**src/rtl/store_buffer.sv**
```systemverilog
// rtl/store_buffer.sv - store FIFO in front of data memory with load forwarding (optional STORE_BUF_COALESCE_EN)
module store_buffer #(
    parameter int ADDRESS_LINE = 8,
    parameter int DEPTH        = 4,
    parameter int PTR_W        = 2
) (
    input  logic                    clock,
    input  logic                    reset,
    input  logic                    st_valid,
    input  logic [ADDRESS_LINE-1:0] st_addr,
    input  logic [7:0]              st_data,
    input  logic                    ld_valid,
    input  logic [ADDRESS_LINE-1:0] ld_addr,
    output logic [7:0]              ld_data,
    output logic                    ld_fwd,
    output logic                    stall,
    output logic                    empty,
    output logic [ADDRESS_LINE-1:0] mem_address,
    output logic [7:0]              mem_write_data,
    output logic                    mem_write,
    output logic                    mem_read,
    input  logic [7:0]              mem_read_data
);

    localparam logic [PTR_W:0] DEPTH_C = (PTR_W+1)'(DEPTH);

    logic [ADDRESS_LINE-1:0] addr_q [DEPTH];
    logic [7:0]              data_q [DEPTH];
    logic [PTR_W-1:0]        head_q, head_d;
    logic [PTR_W-1:0]        tail_q, tail_d;
    logic [PTR_W:0]          count_q, count_d;

    logic full;
    logic drain;
    logic enq;
    logic coal;

    assign full  = (count_q == DEPTH_C);
    assign empty = (count_q == '0);
    assign drain = reset && !empty && !ld_valid;

`ifdef STORE_BUF_COALESCE_EN
    logic [PTR_W-1:0] young_idx;
    assign young_idx = tail_q - PTR_W'(1);
    // A lone entry leaving this cycle cannot absorb the store; it must allocate.
    assign coal = reset && st_valid && !empty && (addr_q[young_idx] == st_addr)
                  && !((count_q == (PTR_W+1)'(1)) && drain);
`else
    assign coal = 1'b0;
`endif

    assign enq   = reset && st_valid && !full && !coal;
    assign stall = reset && st_valid && full && !coal;

    logic             fwd_hit;
    logic [7:0]       fwd_data;
    logic [PTR_W-1:0] scan_idx;

    // Walk oldest to youngest so the last hit wins.
    always_comb begin
        fwd_hit  = 1'b0;
        fwd_data = '0;
        scan_idx = '0;
        for (int i = 0; i < DEPTH; i++) begin
            scan_idx = head_q + PTR_W'(i);
            if (((PTR_W+1)'(i) < count_q) && (addr_q[scan_idx] == ld_addr)) begin
                fwd_hit  = 1'b1;
                fwd_data = data_q[scan_idx];
            end
        end
    end

    always_comb begin
        ld_fwd         = 1'b0;
        ld_data        = '0;
        mem_read       = 1'b0;
        mem_write      = 1'b0;
        mem_address    = '0;
        mem_write_data = '0;
        if (reset) begin
            if (ld_valid) begin
                mem_read    = 1'b1;
                mem_address = ld_addr;
                ld_fwd      = fwd_hit;
                ld_data     = fwd_hit ? fwd_data : mem_read_data;
            end else if (drain) begin
                mem_write      = 1'b1;
                mem_address    = addr_q[head_q];
                mem_write_data = data_q[head_q];
            end
        end
    end

    always_comb begin
        head_d  = head_q;
        tail_d  = tail_q;
        count_d = count_q;
        if (drain) head_d = head_q + PTR_W'(1);
        if (enq)   tail_d = tail_q + PTR_W'(1);
        case ({enq, drain})
            2'b10:   count_d = count_q + (PTR_W+1)'(1);
            2'b01:   count_d = count_q - (PTR_W+1)'(1);
            default: count_d = count_q;
        endcase
    end

    always_ff @(posedge clock) begin
        if (!reset) begin
            head_q  <= '0;
            tail_q  <= '0;
            count_q <= '0;
            for (int i = 0; i < DEPTH; i++) begin
                addr_q[i] <= '0;
                data_q[i] <= '0;
            end
        end else begin
            head_q  <= head_d;
            tail_q  <= tail_d;
            count_q <= count_d;
            if (enq) begin
                addr_q[tail_q] <= st_addr;
                data_q[tail_q] <= st_data;
            end
`ifdef STORE_BUF_COALESCE_EN
            else if (coal) begin
                data_q[young_idx] <= st_data;
            end
`endif
        end
    end

endmodule

```
**config.mk**
```make
export PLATFORM = ihp-sg13g2
export DESIGN_NAME = store_buffer
export DESIGN_NICKNAME = d
export VERILOG_FILES = /design/src/rtl/store_buffer.sv
export SDC_FILE = /design/constraint.sdc
export NUM_CORES = 1
export LEC_CHECK = 0
export ABC_AREA = 0
export BUFFER_PORTS_ARGS = -buffer_cell sg13g2_buf_2
export CAP_MARGIN = 0
export CORE_MARGIN = 30
export CORE_UTILIZATION = 59
export CTS_CLUSTER_SIZE = 6
export DETAILED_ROUTE_END_ITERATION = 8
export PLACE_DENSITY = 0.81
export SYNTH_ARGS = -nofsm -noshare
export SYNTH_HDL_FRONTEND = slang
export SYNTH_SLANG_ARGS = --single-unit
```
**constraint.sdc**
```tcl
create_clock -name clock -period 2.1 [get_ports clock]
set_input_delay 0.315 -clock clock [delete_from_list [all_inputs] [get_ports clock]]
set_output_delay 0.315 -clock clock [all_outputs]
set_load 0.1 [all_outputs]
```
==> flow_summary.ini, run 1 <==
[finish]
diodes = 0
area_growth_pct = 20.3
drive_gt1_share_pct = 18.2
finalNonFillerCells = 822
nets = 853

[worst_setup_path]
crit_slowest_cell = a221oi_1
cp-end-kind = output pin
startpoint = head_q[0]
cp_common_cell = buf_8
crit_chain = buf_8 -> buf_8 -> buf_8 -> mux4_1 -> xor2_1 -> nor2_1 -> nand4_1 -> buf_4 -> buf_2 -> nand3_1 -> nand3_1 -> a221oi_1 -> nor2_2 -> buf_16
reg2reg_from = count_q[0]
start_kind = flip-flop
worstPathRequired_ns = 1.78
slowest_delay_ns = 0.20
crit_path_max_fanout = 8
worst-path-buf-inv = 6
path_class = reg2out
critical-path-top-delay-family = buffers and inverters
critical_path_arrival_ns = 2.09

[routing]
avgViaCountPerCell = 6.67
drt_iter0_drc = 414
via_count = 5486
drc = 0
drt-pass1-iter-count = 5
wl_per_cell_um = 30.7
wl_um = 25200
ant_nets = 0

[sta]
grt_setup_unrepaired = true
worst_clock_skew_ns = 0.00895
whs_ns = 0.166
period_needed_ns = 2.41
worst_slack_ns = -0.310
finalHoldViolations = 0
setup_viol = 9
slew_violations = 0
slew_headroom_pct = 84.8
timing.final.crit_share_pct = 115
max_freq_ghz = 0.415
worstMarginPinSlew_ns = 0.380
drv_fanout = 1

[clocking]
clock_path_buffers = 2
cts_hold_buf = 0
cts.sinks = 73
clkLatencyLatePin_ns = 0.33
cts_root_buffer = buf_4
htreeDepth = 4
cts_made_buffers = 17
cts_tree = done
clkSlewWorstSetupHoldPaths_ns = 0.03

[die]
core-area_um2 = 17700
dieArea_um2 = 37700
chipHeight_um = 194
tap_cells = 0
rows = 35
die_w_um = 194
ioPinCount = 65
start_util_pct = 60.1

[place]
io_buffers = 64
place.gp.congestion = 0.553
placed_cells = 780
hpwl_um = 18600

[grt]
grt_start_max_net_pins = 17
grt_antenna_before_repair = 0
grt_usage_pct = 8.87
grt_pass1_vias = 5537
grt-ovfl-total = 0
grt_pass1_wl_um = 38100

[yosys]
avgSynthCellArea_um2 = 17.1
ys_seq_elements = 73
synth_area_um2 = 10600
synth_cell_types = 30
syn_inst = 623
yosysSeqAreaShare_pct = 33.6
yosys_warnings = 1

[outcome]
violations = max-fanout violations, negative setup slack
status = finished with violations

[flow_run]
maxCapViolCount = 0

[worst_hold_path]
hold_class = in2reg
min_from = st_addr[3]

[power_and_ir_drop]
p_leak_nw = 413
ir_worst_vdd_uv = 4110
pwr_density_cell_nw_per_um2 = 302
-- worst min-delay path, cell delays in order --
cell	delay, ns
buf_2	0.07
nand3_1	0.04
o21ai_1	0.04
-- cells by family after synthesis --
group                  synth area share [%]
XOR/XNOR                               4.91
other                                0.0682
AO/OA/AOI/OAI                          10.0
AND/OR/NAND/NOR                        16.7
flip-flops                             33.6
buffers and inverters                  11.6
multiplexers                           23.1
-- cell usage in the layout, fill, tap and decap left out, types with 8 or more instances in the layout --
cell type and instances:
a21oi_1 11, a221oi_1 9, a22oi_1 20, and2_1 8, and2_2 9, buf_1 66
buf_16 10, buf_2 75, buf_8 30, dfrbpq_1 70, inv_1 70, mux2_1 22
mux4_1 54, nand2_1 44, nand2b_1 17, nand3_1 68, nand3b_1 9, nor2_2 9
nor3_1 8, o21ai_1 68, tiehi 73, xnor2_1 20, xor2_1 16
-- layout make-up --
cell class                 instances  area [µm²]
multi-input combinational        421        5930
fill                             710        4920
sequential                        73        3580
timing repair buffer             167        1970
tie                               73         530
clock buffer                      17         392
inverter                          64         350
clock inverter                     7        38.1
-- final timing paths --
path                  end  slack [ns]  depth (start not counted)
max            ld_data[2]       -0.31                         14
min          addr_q[3][3]        0.17                          3
max reg2reg  data_q[2][5]        0.47                          9
min reg2reg  addr_q[2][3]        0.35                          2
-- power breakdown --
| group | switching, W | internal, W |
|---|---|---|
| logic | 0.000393 | 0.000442 |
| clock network | 0.000397 | 0.000583 |
| registers | 0.0000732 | 0.00198 |
-- flip-flops by register name, summed over array words and instances (netlist names), named ones only --
name and flops:
head_q 2, count_q 3, tail_q 2, addr_q 32, data_q 32
-- per-layer routing --
metal / GRT usage, % / share of wire (%) / routed length [µm] / vias up
Metal4: 1.06 / 7.1 / 1800 / 0
Metal5: 0 / 0 / 0 / -
Metal3: 13.6 / 44 / 11100 / 269
Metal2: 21.9 / 49 / 12300 / 2570
Metal1: - / - / - / 2647
-- cell usage after synthesis --
| master | number | area, µm² |
|---|---|---|
| tiehi | 1 | 7.26 |
| a22oi_1 | 20 | 217 |
| nor2b_1 | 4 | 36.3 |
| nor4_2 | 1 | 21.8 |
| nand2_1 | 44 | 319 |
| or2_1 | 3 | 27.2 |
| o21ai_1 | 68 | 617 |
| xnor2_1 | 20 | 290 |
| buf_2 | 8 | 72.6 |
| nor2_1 | 15 | 109 |
| nand3b_1 | 9 | 114 |
| nand3_1 | 68 | 617 |
| mux4_1 | 54 | 2060 |
| mux2_1 | 22 | 399 |
| buf_8 | 16 | 377 |
| a21oi_1 | 11 | 99.8 |
| xor2_1 | 16 | 232 |
| buf_4 | 9 | 131 |
| buf_1 | 29 | 210 |
| a221oi_1 | 9 | 131 |
| nand2_2 | 1 | 10.9 |
| nor4_1 | 4 | 43.5 |
| nor3_1 | 13 | 118 |
| and2_1 | 17 | 154 |
| nand2b_1 | 17 | 154 |
| inv_1 | 64 | 348 |
| dfrbpq_1 | 73 | 3580 |
| buf_16 | 2 | 90.7 |
| and3_1 | 1 | 12.7 |
| nand4_1 | 4 | 43.5 |
-- stage by stage --
stage | area (µm²) | total power (W) | TNS, ns | utilization [%] | setup slack, ns
2_1_floorplan | 11200 | 0.00269 | 0 | - | 0.0181
3_3_place_gp | 12000 | 0.00280 | -0.0874 | 67.6 | -0.0271
3_5_place_dp | 12000 | 0.00284 | -0.344 | 67.6 | -0.0935
4_1_cts | 12700 | 0.00384 | -2.13 | 71.9 | -0.268
5_1_grt | 12800 | 0.00397 | -3.53 | 72.2 | -0.454
6_report | 12800 | 0.00387 | -2.42 | 72.2 | -0.310
-- repair_timing --
| item | in CTS | in global routing |
|---|---|---|
| setup buffers | 15 | 3 |
| hold endpoints to repair | 0 | 0 |
| setup endpoints to repair | 9 | 9 |
| pin swaps | 18 | 7 |
| gates cloned | 0 | 0 |
| gates resized for setup | 35 | 7 |
(Power assumes the default switching activity.)
==> inputs of run 2 (changes only) <==
--- a/config.mk
+++ b/config.mk
@@ -10,8 +10,10 @@
 export CAP_MARGIN = 0
 export CORE_MARGIN = 30
 export CORE_UTILIZATION = 59
+export CTS_BUF_LIST = sg13g2_buf_4 sg13g2_buf_8
 export CTS_CLUSTER_SIZE = 6
 export DETAILED_ROUTE_END_ITERATION = 8
+export MAX_ROUTING_LAYER = Metal4
 export PLACE_DENSITY = 0.81
 export SYNTH_ARGS = -nofsm -noshare
 export SYNTH_HDL_FRONTEND = slang
==> run 2 against run 1 <==
Compared with the run above: the run still ends with max-fanout violations, negative setup slack unresolved; clock skew is 0.0010 ns higher; cell area stayed put; utilization stayed put; die area stayed put; non-clock buffer count stayed put; critical endpoint unchanged.
==> flow_summary.ini, run 2 (synthesis gave the netlist of run 1 again) <==
[finish]
utilization_pct = 72.2
drive_gt1_share_pct = 18.2
top_regs = addr_q: 32 flops, data_q: 32 flops, count_q: 3 flops
diodes = 0
area_growth_pct = 20.3
nets = 853
final_common_cell = buf_2
final_cell_mix = buf_2 (75), tiehi (73), inv_1 (70), dfrbpq_1 (70)

[flow_run]
maxCapViolCount = 0

[worst_setup_path]
reg2reg_depth = 8
cp_common_cell = buf_8
slowest_delay_ns = 0.20
worstReg2RegEnd = data_q[2][3]
crit_path_max_fanout = 8
crit_slowest_cell = dfrbpq_2
crit_chain = buf_8 -> buf_8 -> buf_8 -> mux4_1 -> xor2_1 -> nor2_1 -> nand4_1 -> buf_4 -> buf_2 -> nand3_1 -> nand3_1 -> a221oi_1 -> nor2_2 -> buf_16
critical-path-top-delay-family = buffers and inverters
path_class = reg2out
cp-end-kind = output pin
worstPathRequired_ns = 1.78
worst-path-buf-inv = 6
reg2reg_slack_ns = 0.50
reg2reg_from = count_q[0]
critical_path_arrival_ns = 2.09
start_kind = flip-flop

[worst_hold_path]
hold_class = in2reg
min_from = st_addr[3]
hold_depth = 3
whs_endpoint = addr_q[3][3]

[die]
ioPinCount = 65
die_w_um = 194
core-area_um2 = 17700
chipHeight_um = 194
dieArea_um2 = 37700
start_util_pct = 60.1
rows = 35
tap_cells = 0

[power_and_ir_drop]
ir_worst_vdd_uv = 4100
pwr-share-comb_pct = 21.6
p_leak_nw = 413
p_sw_share_pct = 22.3
p_clk_share_pct = 25.4
intPower_w = 0.00300
p_sw_w = 0.000864
p_seq_share_pct = 53.0
pwr_density_cell_nw_per_um2 = 302

[routing]
wl_um = 25200
drt-pass1-iter-count = 4
wl_per_cell_um = 30.7
avgViaCountPerCell = 6.71
ant_nets = 0
drc = 0
drt_iter0_drc = 384
via_count = 5512

[sta]
slew_headroom_pct = 84.8
worstMarginPinSlew_ns = 0.381
worst_slack_ns = -0.303
drv_fanout = 1
timing.final.crit_share_pct = 114
grt_setup_unrepaired = true
slew_violations = 0
max_freq_ghz = 0.416
period_needed_ns = 2.40
worst_clock_skew_ns = 0.00995
whs_ns = 0.165
finalHoldViolations = 0
setup_viol = 9
tns_ns = -2.40

[place]
hpwl_um = 18600
pre_cts_ws_ns = -0.0935
io_buffers = 64
place.gp.congestion = 0.688

[grt]
grt_antenna_before_repair = 0
grt-ovfl-total = 0
grt_usage_pct = 12.3
grt_pass1_vias = 5578
grt_start_max_net_pins = 17
grt_pass1_wl_um = 38100

[clocking]
clkSlewWorstSetupHoldPaths_ns = 0.03
cts_made_buffers = 17
cts.sinks = 73
cts_root_buffer = buf_4
clock_path_buffers = 2
cts_tree = done
htreeDepth = 4
clkLatencyLatePin_ns = 0.33

[outcome]
status = finished with violations
violations = max-fanout violations, negative setup slack
[run 2: repair_timing]
| action | CTS | global route |
|---|---|---|
| setup endpoints to repair | 9 | 9 |
| hold buffers | 0 | 0 |
| resized for setup | 35 | 7 |
| gates cloned | 0 | 0 |
| pin swaps | 18 | 7 |
| setup buffers | 15 | 3 |
[run 2: power by group through the flow]
stage / Sequential (W) / Combinational, W / Clock [W]
after floorplan: 0.00203 / 0.000660 / 0
after global placement: 0.00205 / 0.000750 / 0
after detailed placement: 0.00206 / 0.000776 / 0
after CTS: 0.00205 / 0.000812 / 0.000982
after global routing: 0.00206 / 0.000875 / 0.00104
final: 0.00205 / 0.000834 / 0.000982
[run 2: through the flow]
stage	power, W	instance area, µm²	std cells
CTS	0.00384	12700	819
global route	0.00397	12800	822
global placement	0.00280	12000	780
finish	0.00387	12800	822
detailed placement	0.00284	12000	780
floorplan	0.00269	11200	695
[run 2: worst max-delay path by stage]
stage                    start        endpoint  slack [ns]  depth (start not counted)
floorplan           count_q[1]  mem_address[6]        0.02                          8
global placement     head_q[1]      ld_data[4]       -0.03                         12
detailed placement   head_q[1]      ld_data[4]       -0.09                         13
CTS                  head_q[1]      ld_data[4]       -0.27                         13
global route         head_q[1]      ld_data[0]       -0.46                         11
finish               head_q[0]      ld_data[2]       -0.30                         14
[run 2: worst register-to-register path, delay by kind of cell (launching register included)]
| kind | cells | stage delay, ns |
|---|---|---|
| simple gates | 2 | 0.20 |
| flops | 1 | 0.28 |
| buf+inv | 4 | 0.64 |
| compound gates | 2 | 0.34 |
[run 2: layout make-up]
class,count,area (µm²)
inverter,64,350
multi-input combinational,421,5930
fill,710,4920
clock buffer,17,392
tie,73,530
timing repair buffer,167,1970
clock inverter,7,38.1
sequential,73,3580
[run 2: per-layer routing]
| layer | up-vias | wire [µm] | share of wire (%) | track usage [%] |
|---|---|---|---|---|
| Metal1 | 2645 | - | - | - |
| Metal5 | - | 0 | 0 | - |
| Metal2 | 2586 | 12200 | 48 | 21.8 |
| Metal4 | 0 | 1870 | 7.4 | 1.06 |
| Metal3 | 281 | 11100 | 44 | 13.6 |
